--- src/rtl/alu_op_sequencer_pkg.sv ---
// Shared constants for the ALU operation sequencer: ALUOp encodings, ALU
// operation codes, funct7 classes, FSM state encoding and the base
// funct3 -> operation table shared by R-type and I-arith decode.
package alu_op_pkg;

   localparam logic [2:0] ALUOP_R      = 3'b000;
   localparam logic [2:0] ALUOP_I      = 3'b001;
   localparam logic [2:0] ALUOP_AUIPC  = 3'b010;
   localparam logic [2:0] ALUOP_LOAD   = 3'b011;
   localparam logic [2:0] ALUOP_STORE  = 3'b100;
   localparam logic [2:0] ALUOP_BRANCH = 3'b101;
   localparam logic [2:0] ALUOP_LUI    = 3'b110;
   localparam logic [2:0] ALUOP_JAL    = 3'b111;

   localparam int OP_CODE_W = 5;

   localparam logic [OP_CODE_W-1:0] OP_ADD    = 5'd0;
   localparam logic [OP_CODE_W-1:0] OP_SUB    = 5'd1;
   localparam logic [OP_CODE_W-1:0] OP_SLL    = 5'd2;
   localparam logic [OP_CODE_W-1:0] OP_SLT    = 5'd3;
   localparam logic [OP_CODE_W-1:0] OP_SLTU   = 5'd4;
   localparam logic [OP_CODE_W-1:0] OP_XOR    = 5'd5;
   localparam logic [OP_CODE_W-1:0] OP_SRL    = 5'd6;
   localparam logic [OP_CODE_W-1:0] OP_SRA    = 5'd7;
   localparam logic [OP_CODE_W-1:0] OP_OR     = 5'd8;
   localparam logic [OP_CODE_W-1:0] OP_AND    = 5'd9;
   localparam logic [OP_CODE_W-1:0] OP_PASSB  = 5'd10;
   localparam logic [OP_CODE_W-1:0] OP_MUL    = 5'd11;
   localparam logic [OP_CODE_W-1:0] OP_MULH   = 5'd12;
   localparam logic [OP_CODE_W-1:0] OP_MULHSU = 5'd13;
   localparam logic [OP_CODE_W-1:0] OP_MULHU  = 5'd14;
   localparam logic [OP_CODE_W-1:0] OP_DIV    = 5'd15;
   localparam logic [OP_CODE_W-1:0] OP_DIVU   = 5'd16;
   localparam logic [OP_CODE_W-1:0] OP_REM    = 5'd17;
   localparam logic [OP_CODE_W-1:0] OP_REMU   = 5'd18;

   localparam logic [6:0] FUNCT7_BASE   = 7'b0000000;
   localparam logic [6:0] FUNCT7_ALT    = 7'b0100000;
   localparam logic [6:0] FUNCT7_MULDIV = 7'b0000001;

   typedef enum logic {
      ST_IDLE = 1'b0,
      ST_BUSY = 1'b1
   } state_t;

   // funct3 -> operation for the plain (funct7 == 0) integer ops
   function automatic logic [OP_CODE_W-1:0] base_op(input logic [2:0] funct3);
      logic [OP_CODE_W-1:0] op;
      case (funct3)
         3'b000:  op = OP_ADD;
         3'b001:  op = OP_SLL;
         3'b010:  op = OP_SLT;
         3'b011:  op = OP_SLTU;
         3'b100:  op = OP_XOR;
         3'b101:  op = OP_SRL;
         3'b110:  op = OP_OR;
         default: op = OP_AND;
      endcase
      return op;
   endfunction

endpackage

--- src/rtl/alu_op_sequencer_if.sv ---
// ID/EX handshake bundle between the ID stage (master) and the ALU
// operation sequencer (slave).
interface alu_op_sequencer_if #(
   parameter int OP_W = 5
);
   logic            valid_i;
   logic [6:0]      funct7_i;
   logic [2:0]      funct3_i;
   logic [2:0]      alu_op_i;
   logic            flush_i;
   logic            ready_o;
   logic            op_valid_o;
   logic [OP_W-1:0] alu_operation_o;
   logic            illegal_o;
   logic            mdu_start_o;
   logic            mdu_done_o;
   logic            stall_o;

   modport master (
      output valid_i, funct7_i, funct3_i, alu_op_i, flush_i,
      input  ready_o, op_valid_o, alu_operation_o, illegal_o,
             mdu_start_o, mdu_done_o, stall_o
   );

   modport slave (
      input  valid_i, funct7_i, funct3_i, alu_op_i, flush_i,
      output ready_o, op_valid_o, alu_operation_o, illegal_o,
             mdu_start_o, mdu_done_o, stall_o
   );
endinterface

--- src/rtl/alu_op_sequencer_decoder.sv ---
// Combinational decode of {funct7, funct3, ALUOp} into an ALU operation
// code plus illegal / multiply / divide classification.
// Macro ALU_OP_SEQ_RV32M_EN enables the RV32M (funct7 0000001) ops;
// without it those encodings decode as illegal.
module alu_op_decoder
   import alu_op_pkg::*;
(
   input  logic [6:0]           funct7,
   input  logic [2:0]           funct3,
   input  logic [2:0]           alu_op,
   output logic [OP_CODE_W-1:0] op,
   output logic                 illegal,
   output logic                 is_mul,
   output logic                 is_div
);

   // Illegal encodings fall through with op left at ADD
   always_comb begin
      op      = OP_ADD;
      illegal = 1'b0;
      is_mul  = 1'b0;
      is_div  = 1'b0;
      case (alu_op)
         ALUOP_R: begin
            if (funct7 == FUNCT7_BASE) begin
               op = base_op(funct3);
            end else if (funct7 == FUNCT7_ALT) begin
               if (funct3 == 3'b000) begin
                  op = OP_SUB;
               end else if (funct3 == 3'b101) begin
                  op = OP_SRA;
               end else begin
                  illegal = 1'b1;
               end
            end
`ifdef ALU_OP_SEQ_RV32M_EN
            else if (funct7 == FUNCT7_MULDIV) begin
               op     = OP_MUL + {2'b00, funct3};
               is_mul = !funct3[2];
               is_div = funct3[2];
            end
`endif
            else begin
               illegal = 1'b1;
            end
         end
         ALUOP_I: begin
            if (funct3 == 3'b001) begin
               if (funct7 == FUNCT7_BASE) begin
                  op = OP_SLL;
               end else begin
                  illegal = 1'b1;
               end
            end else if (funct3 == 3'b101) begin
               if (funct7 == FUNCT7_BASE) begin
                  op = OP_SRL;
               end else if (funct7 == FUNCT7_ALT) begin
                  op = OP_SRA;
               end else begin
                  illegal = 1'b1;
               end
            end else begin
               op = base_op(funct3);
            end
         end
         ALUOP_BRANCH: begin
            case (funct3[2:1])
               2'b00:   op = OP_SUB;
               2'b10:   op = OP_SLT;
               2'b11:   op = OP_SLTU;
               default: illegal = 1'b1;
            endcase
         end
         ALUOP_LUI: op = OP_PASSB;
         default:   op = OP_ADD;
      endcase
   end

endmodule

--- src/rtl/alu_op_sequencer.sv ---
// Registered ALU operation decode on the ID/EX boundary. Single-cycle ops
// are presented one cycle after accept; MUL/DIV ops additionally hold the
// pipeline for MUL_LAT / DIV_LAT cycles and pulse start/done to the MDU.
// Macro ALU_OP_SEQ_RV32M_EN enables RV32M decode and the BUSY sequencing;
// without it the sequencer is a plain registered decoder that never stalls.
module alu_op_sequencer
   import alu_op_pkg::*;
#(
   parameter int OP_W    = 5,
   parameter int MUL_LAT = 2,
   parameter int DIV_LAT = 33
) (
   input logic              clk,
   input logic              reset,
   alu_op_sequencer_if.slave bus
);

   logic [OP_CODE_W-1:0] dec_op;
   logic                 dec_illegal;
   logic                 dec_is_mul;
   logic                 dec_is_div;
   logic                 accept;
   logic                 op_valid_q;
   logic [OP_W-1:0]      op_q;
   logic                 illegal_q;

   alu_op_decoder u_decoder (
      .funct7  (bus.funct7_i),
      .funct3  (bus.funct3_i),
      .alu_op  (bus.alu_op_i),
      .op      (dec_op),
      .illegal (dec_illegal),
      .is_mul  (dec_is_mul),
      .is_div  (dec_is_div)
   );

   assign bus.op_valid_o      = op_valid_q;
   assign bus.alu_operation_o = op_q;
   assign bus.illegal_o       = illegal_q;

`ifdef ALU_OP_SEQ_RV32M_EN
   localparam int MAX_LAT = (MUL_LAT > DIV_LAT) ? MUL_LAT : DIV_LAT;
   localparam int CNT_W   = $clog2(MAX_LAT + 1);

   state_t           state;
   logic [CNT_W-1:0] cnt;
   logic             start_q;

   assign accept = bus.valid_i && (state == ST_IDLE) && !bus.flush_i;

   // FSM: IDLE accepts and registers the decode; BUSY counts the MDU latency down
   always_ff @(posedge clk) begin
      if (!reset) begin
         state      <= ST_IDLE;
         cnt        <= '0;
         op_valid_q <= 1'b0;
         op_q       <= '0;
         illegal_q  <= 1'b0;
         start_q    <= 1'b0;
      end else begin
         start_q <= 1'b0;
         if (state == ST_IDLE) begin
            op_valid_q <= accept;
            if (accept) begin
               op_q      <= OP_W'(dec_op);
               illegal_q <= dec_illegal;
               if (dec_is_mul) begin
                  state   <= ST_BUSY;
                  cnt     <= CNT_W'(MUL_LAT - 1);
                  start_q <= 1'b1;
               end else if (dec_is_div) begin
                  state   <= ST_BUSY;
                  cnt     <= CNT_W'(DIV_LAT - 1);
                  start_q <= 1'b1;
               end
            end
         end else begin
            if (bus.flush_i) begin
               state      <= ST_IDLE;
               cnt        <= '0;
               op_valid_q <= 1'b0;
            end else if (cnt == '0) begin
               state      <= ST_IDLE;
               op_valid_q <= 1'b0;
            end else begin
               cnt <= cnt - 1'b1;
            end
         end
      end
   end

   assign bus.ready_o     = (state == ST_IDLE);
   assign bus.stall_o     = (state == ST_BUSY);
   assign bus.mdu_start_o = start_q;
   assign bus.mdu_done_o  = (state == ST_BUSY) && (cnt == '0) && !bus.flush_i && reset;
`else
   localparam int unused_lat = MUL_LAT + DIV_LAT;
   logic unused_mdu;

   assign unused_mdu = dec_is_mul | dec_is_div;
   assign accept     = bus.valid_i && !bus.flush_i;

   // Plain registered decode: every accepted op is single-cycle
   always_ff @(posedge clk) begin
      if (!reset) begin
         op_valid_q <= 1'b0;
         op_q       <= '0;
         illegal_q  <= 1'b0;
      end else begin
         op_valid_q <= accept;
         if (accept) begin
            op_q      <= OP_W'(dec_op);
            illegal_q <= dec_illegal;
         end
      end
   end

   assign bus.ready_o     = 1'b1;
   assign bus.stall_o     = 1'b0;
   assign bus.mdu_start_o = 1'b0;
   assign bus.mdu_done_o  = 1'b0;
`endif

endmodule

--- src/flat_wrapper.sv ---
// flat-port wrapper written by rule: the top's interface ports become plain ports
module alu_op_sequencer_flat import alu_op_pkg::*;
#(
   parameter int OP_W    = 5,
   parameter int MUL_LAT = 2,
   parameter int DIV_LAT = 33
)
  (clk, reset, bus_valid_i, bus_funct7_i, bus_funct3_i, bus_alu_op_i, bus_flush_i, bus_ready_o, bus_op_valid_o, bus_alu_operation_o, bus_illegal_o, bus_mdu_start_o, bus_mdu_done_o, bus_stall_o);
  alu_op_sequencer_if #(.OP_W(OP_W)) bus_i ();
  input logic clk;
  input logic reset;
  input wire logic [$bits(bus_i.valid_i)-1:0] bus_valid_i;
  input wire logic [$bits(bus_i.funct7_i)-1:0] bus_funct7_i;
  input wire logic [$bits(bus_i.funct3_i)-1:0] bus_funct3_i;
  input wire logic [$bits(bus_i.alu_op_i)-1:0] bus_alu_op_i;
  input wire logic [$bits(bus_i.flush_i)-1:0] bus_flush_i;
  output wire logic [$bits(bus_i.ready_o)-1:0] bus_ready_o;
  output wire logic [$bits(bus_i.op_valid_o)-1:0] bus_op_valid_o;
  output wire logic [$bits(bus_i.alu_operation_o)-1:0] bus_alu_operation_o;
  output wire logic [$bits(bus_i.illegal_o)-1:0] bus_illegal_o;
  output wire logic [$bits(bus_i.mdu_start_o)-1:0] bus_mdu_start_o;
  output wire logic [$bits(bus_i.mdu_done_o)-1:0] bus_mdu_done_o;
  output wire logic [$bits(bus_i.stall_o)-1:0] bus_stall_o;
  assign bus_i.valid_i = bus_valid_i;
  assign bus_i.funct7_i = bus_funct7_i;
  assign bus_i.funct3_i = bus_funct3_i;
  assign bus_i.alu_op_i = bus_alu_op_i;
  assign bus_i.flush_i = bus_flush_i;
  assign bus_ready_o = bus_i.ready_o;
  assign bus_op_valid_o = bus_i.op_valid_o;
  assign bus_alu_operation_o = bus_i.alu_operation_o;
  assign bus_illegal_o = bus_i.illegal_o;
  assign bus_mdu_start_o = bus_i.mdu_start_o;
  assign bus_mdu_done_o = bus_i.mdu_done_o;
  assign bus_stall_o = bus_i.stall_o;
  alu_op_sequencer #(.OP_W(OP_W), .MUL_LAT(MUL_LAT), .DIV_LAT(DIV_LAT)) u_core (.clk(clk), .reset(reset), .bus(bus_i));
endmodule
--- config.mk ---
export PLATFORM = ihp-sg13g2
export DESIGN_NAME = alu_op_sequencer_flat
export DESIGN_NICKNAME = d
export VERILOG_FILES = /design/src/rtl/alu_op_sequencer_pkg.sv /design/src/rtl/alu_op_sequencer_if.sv /design/src/rtl/alu_op_sequencer_decoder.sv /design/src/rtl/alu_op_sequencer.sv /design/src/flat_wrapper.sv
export SDC_FILE = /design/constraint.sdc
export NUM_CORES = 1
export LEC_CHECK = 0
export ABC_AREA = 1
export BUFFER_PORTS_ARGS = -buffer_cell sg13g2_buf_2
export CORE_AREA = 22 22 85 88
export CTS_CLUSTER_SIZE = 5
export DETAILED_ROUTE_END_ITERATION = 6
export DIE_AREA = 0 0 107 110
export GPL_TIMING_DRIVEN = 0
export SYNTH_ARGS = -nofsm -noshare
export SYNTH_HDL_FRONTEND = slang
export SYNTH_HIERARCHICAL = 1
export SYNTH_SLANG_ARGS = --single-unit
export TNS_END_PERCENT = 10
--- constraint.sdc ---
create_clock -name clk -period 1.4 [get_ports clk]
set_clock_uncertainty 0.1 [all_clocks]
set_input_delay 0.14 -clock clk [delete_from_list [all_inputs] [get_ports clk]]
set_output_delay 0.14 -clock clk [all_outputs]
set_load 0.1 [all_outputs]
Word-level counts from Yosys, hierarchy flattened

Index checks and enable logic that the tools add are counted.

Magnitude comparators: 0
Multiplexer cells: 24
Shift-type cells: 0
Reductions and logical operators: 7
Multiply operators: 0
Equality and inequality tests: 12
$add $sub $neg: 0
Div/mod/pow operators: 0
Bitwise operators: 0

Operators with widths:

| cell                 | count |
|---|---|
| $pmux W4 S7          | 1 |
| $pmux W4 S5          | 1 |
| $pmux W5 S4          | 1 |
| $eq A3 B3 Y1 const B | 5 |
| $mux W3              | 5 |
| $mux W5              | 3 |
| $mux W1              | 10 |
| $pmux W3 S3          | 1 |
| $eq A7 B6 Y1 const B | 1 |
| $logic_not A7 Y1     | 1 |
| $eq A3 B1 Y1 const B | 2 |
| $eq A3 B2 Y1 const B | 2 |
| $logic_not A3 Y1     | 2 |
| $eq A2 B2 Y1 const B | 2 |
| $pmux W1 S3          | 1 |
| $reduce_or A3 Y1     | 1 |
| $logic_not A2 Y1     | 1 |
| $mux W2              | 1 |
| $logic_and A1 B1 Y1  | 1 |
| $logic_not A1 Y1     | 1 |

Latch bits: 0
Word-level logic and storage cells: 46
Output and inout bits: 11
Memories kept: 0
Bits of input ports: 17
RAM bits: 0
Bits in read-only memories: 0
Register bits: 7

Longest topological paths before layout

Depth in word-level cells: 6
Gate-level depth with buffers: 10
Gate-level depth less buffers: 10

Modules after synthesis

The synthesis kept the hierarchy.

Modules (own cells, without submodules):

| module           | times used | sequential area each (µm²) | area each (µm²) | cells an instance |
|---|---|---|---|---|
| alu_op_sequencer | 1          | 342.9                      | 667.7           | 48 |
| alu_op_decoder   | 1          | 0.0                        | 555.2           | 65 |

Worst setup path before layout

OpenSTA, ideal clock, no wires.

Kind: in2reg
From: input port bus_funct7_i[0]
To: register u_core.op_q[3], in the netlist u_core/bus.alu_operation_o[3]
Slack: 0.469 ns
Library setup time: 0.120 ns
Stages: 9
Path buffers: 0
Data arrival time: 0.711 ns
Data required time: 1.180 ns
Cell sequence: nor2_2 -> nand2_2 -> nor2b_2 -> nand3_1 -> nand2_2 -> nand3_1 -> nand2_1 -> nand2b_1 -> nor2b_1

Word-level cells in the longest chain between the ends: 3

Ends and longest elaborated chain:

| element                    | RTL line                                                       | source |
|---|---|---|
| start, declared            | flat_wrapper.sv:13                                             | `input wire logic [$bits(bus_i.funct7_i)-1:0] bus_funct7_i;` |
| $logic_not A7 Y1           | alu_op_sequencer_decoder.sv:25, alu_op_sequencer_decoder.sv:55 |  |
| $mux W5                    | alu_op_sequencer_decoder.sv:25                                 | `if (funct7 == FUNCT7_BASE) begin` |
| $pmux W5 S4                | alu_op_sequencer_decoder.sv:23                                 | `case (alu_op)` |
| named net u_core.dec_op[3] | alu_op_sequencer.sv:18                                         | `logic [OP_CODE_W-1:0] dec_op;` |
| end signal, assigned       | alu_op_sequencer.sv:112                                        | `op_q <= OP_W'(dec_op);` |
| end, declared              | alu_op_sequencer.sv:24                                         | `logic [OP_W-1:0] op_q;` |

The timed path passes the listed nets, and every way through them passes these cells.
A chain may end at the register's enable or synchronous reset.

Worst setup path in the final report

From: input port bus_alu_op_i[2]
To: register u_core.op_q[1], in the netlist u_core/bus.alu_operation_o[1]

Word-level cells in the longest chain between the ends: 2
Elaborated cells on any way between the ends: 5
Those cells by class: eq/ne: 3; mux: 1; reduce/logical: 1

Ends and longest elaborated chain:

| element                                    | RTL line                       | source |
|---|---|---|
| start, declared                            | flat_wrapper.sv:15             | `input wire logic [$bits(bus_i.alu_op_i)-1:0] bus_alu_op_i;` |
| $eq A3 B3 Y1, or another cell as far along | alu_op_sequencer_decoder.sv:23 |  |
| $pmux W5 S4 (*)                            | alu_op_sequencer_decoder.sv:23 |  |
| named net u_core.dec_op[1]                 | alu_op_sequencer.sv:18         |  |

Mark *: on every way through the listed nets, which the timed path passes. The rest lies on a longest branch.

==> impl_metrics.tcl <==
set metrics [dict create \
    via_count 687 \
    holdCritPathClass "input port to flop" \
    io_pins 28 \
    seq_area_um2 343 \
    multi_input_area_um2 709 \
    grt_first_pass_wirelength_mm 3.92 \
    drt_pass1_iterations 4 \
    period_minus_slack_ps 959 \
    ant_nets 0 \
    n_antenna_cell 0 \
    cpMaxStageDelayCell "nor3_1" \
    cts_resized 0 \
    slew_viol_final 0 \
    r2r-start "u_core/bus.alu_operation_o[4]$_SDFFE_PN0P_" \
    fin_nets 165 \
    crit_top_cell "nor2b_1" \
    cts_tree "built" \
    dp_hpwl_mm 2.13 \
    postCtsSetupRepairBufs 0 \
    peakVddDrop_uv 948 \
    nFillCells 301 \
    taps 0 \
    r2r_cells 4 \
    power_uw 530 \
    clockRootBuffer "buf_2" \
    grt_start_max_net_pins 9 \
    metal4_length_um 29 \
    first_iter_violations 55 \
    regToRegSetupSlack_ps 830 \
    path_cells "buf_2 -> inv_1 -> nor3_1 -> nand2_1 -> nor2_1 -> nor2b_1 -> nand3_1 -> nand2b_1 -> nor2b_1" \
    crit_path_end_kind "flop" \
    htreeDepth 1 \
    first_global_vias 690 \
    place.gp.congestion 0.536 \
    hold_depth 3 \
    crit_path_start_kind "input port" \
    cts_max_path_buffers 2 \
    topRoutingLayerUsed "Metal4" \
    rsz0062_at_grt "false" \
    hp-start "reset" \
    port_buffers 23 \
    path_class "input port to flop" \
    cts.clk_slew.worst_paths_ps 50 \
    avgSynthCellArea_um2 10.9 \
    hold_viol 0 \
    place_inst 143 \
    worst_pin_slew_ps 236 \
    r2r_end "u_core/bus.alu_operation_o[4]$_SDFFE_PN0P_" \
    drive_above_1_share_pct 27.9 \
    antenna_found_initial 0 \
    hold-path-endpoint "u_core/bus.alu_operation_o[1]$_SDFFE_PN0P_" \
    fp.coreArea_um2 4040 \
    syn_inst 111 \
    drc_errors 0 \
    clk_latency_ps 150 \
    routed_wl_mm 2.50 \
    cts_buffers 3 \
    wl_metal2_mm 1.22 \
    overflow 0 \
    critPathArrivalTime_ps 900 \
    period_share_pct 68.5 \
    leakage_nw 158 \
    setup_viol 0 \
    relSlewSlack_pct 90.6 \
    yosys_warnings 5 \
    drv_fanout 0 \
    netlist_area_um2 1210 \
    areaGrowthSynthToFinish_pct 25.4 \
    p_per_area_nw_per_um2 350 \
    cp_slowest_stage_delay_ps 210 \
    fp.dieH_um 110 \
    setup_tns_ps 0 \
    cp_max_fo 4 \
    clock-sinks 7 \
    die_x_um 107 \
    wl_per_cell_um 17.0 \
    status "complete, no violations" \
    wl_metal3_mm 1.25 \
    rows 17 \
    worst-endpoint-required_ps 1340 \
    vias_per_cell 4.67 \
    fmax_ghz 1.04 \
    track_usage_pct 3.05 \
    drv_cap 0 \
    design.die.area_um2 11800 \
    instances_no_fill 147 \
    initial_utilization_pct 29.9 \
    ctsHoldBuffers 0 \
]
-- flip-flops by register name (all words and copies together), names as in the netlist --
register,cells
u_core/bus.illegal_o,1
u_core/bus.alu_operation_o,5
u_core/bus.op_valid_o,1
-- metrics by stage --
stage	utilization [%]	hold WS, ps	setup slack, ps	instance area (um2)
finish	37.5	74.9	441	1520
global route	37.5	85.7	339	1520
CTS	37.5	77.5	445	1520
detailed placement	36.7	237	282	1480
global placement	36.7	235	293	1480
floorplan	-	126	469	1270
-- power by group --
group / total [mW] / switching, mW / internal, mW
combinational: 0.151 / 0.107 / 0.0448
clock: 0.0929 / 0.0483 / 0.0445
sequential: 0.286 / 0.00299 / 0.283
-- metal layers --
| layer | track usage (%) | vias to the layer above |
|---|---|---|
| Metal5 | 0 | - |
| Metal4 | 0 | 0 |
| Metal3 | 5.19 | 4 |
| Metal2 | 7.19 | 282 |
| Metal1 | - | 401 |
-- how the worst max path moves through the flow --
stage | from | endpoint
final | bus_alu_op_i[2] | u_core/bus.alu_operation_o[1]$_SDFFE_PN0P_
after global routing | bus_funct3_i[2] | u_core/bus.illegal_o$_SDFFE_PN0P_
after CTS | bus_funct3_i[2] | u_core/bus.illegal_o$_SDFFE_PN0P_
after detailed placement | bus_alu_op_i[2] | u_core/bus.alu_operation_o[1]$_SDFFE_PN0P_
after global placement | bus_funct3_i[2] | u_core/bus.illegal_o$_SDFFE_PN0P_
after floorplan | bus_funct7_i[0] | u_core/bus.alu_operation_o[3]$_SDFFE_PN0P_
-- cell usage in the layout, fill, tap and decap left out --
| master | instances |
|---|---|
| inv_1 | 15 |
| nor2b_1 | 8 |
| o21ai_1 | 1 |
| nand2b_1 | 9 |
| nand2_2 | 4 |
| a22oi_1 | 1 |
| nor2_2 | 7 |
| tiehi | 8 |
| nor2_1 | 6 |
| nor3_1 | 4 |
| nand2_1 | 24 |
| nand3_1 | 10 |
| buf_2 | 26 |
| nand4_1 | 3 |
| inv_4 | 2 |
| tielo | 4 |
| buf_1 | 5 |
| dfrbpq_1 | 7 |
| nor2b_2 | 1 |
| nor3_2 | 1 |
| a21oi_1 | 1 |
-- cell type report --
cell class / count / share of cell area [%]
plain buffers: 5 / 2.40
clock buffers: 3 / 1.80
clock inverters: 1 / 0.359
inverters: 16 / 6.47
multi-input cells: 80 / 46.8
flip-flops and latches: 7 / 22.6
tie cells: 12 / 5.75
repair buffers: 23 / 13.8
-- critical path: cells and delay by family --
family,cells,cell delay (ps)
simple gates,7,640
buf+inv,2,120
Power figures use the tool's default switching activity.
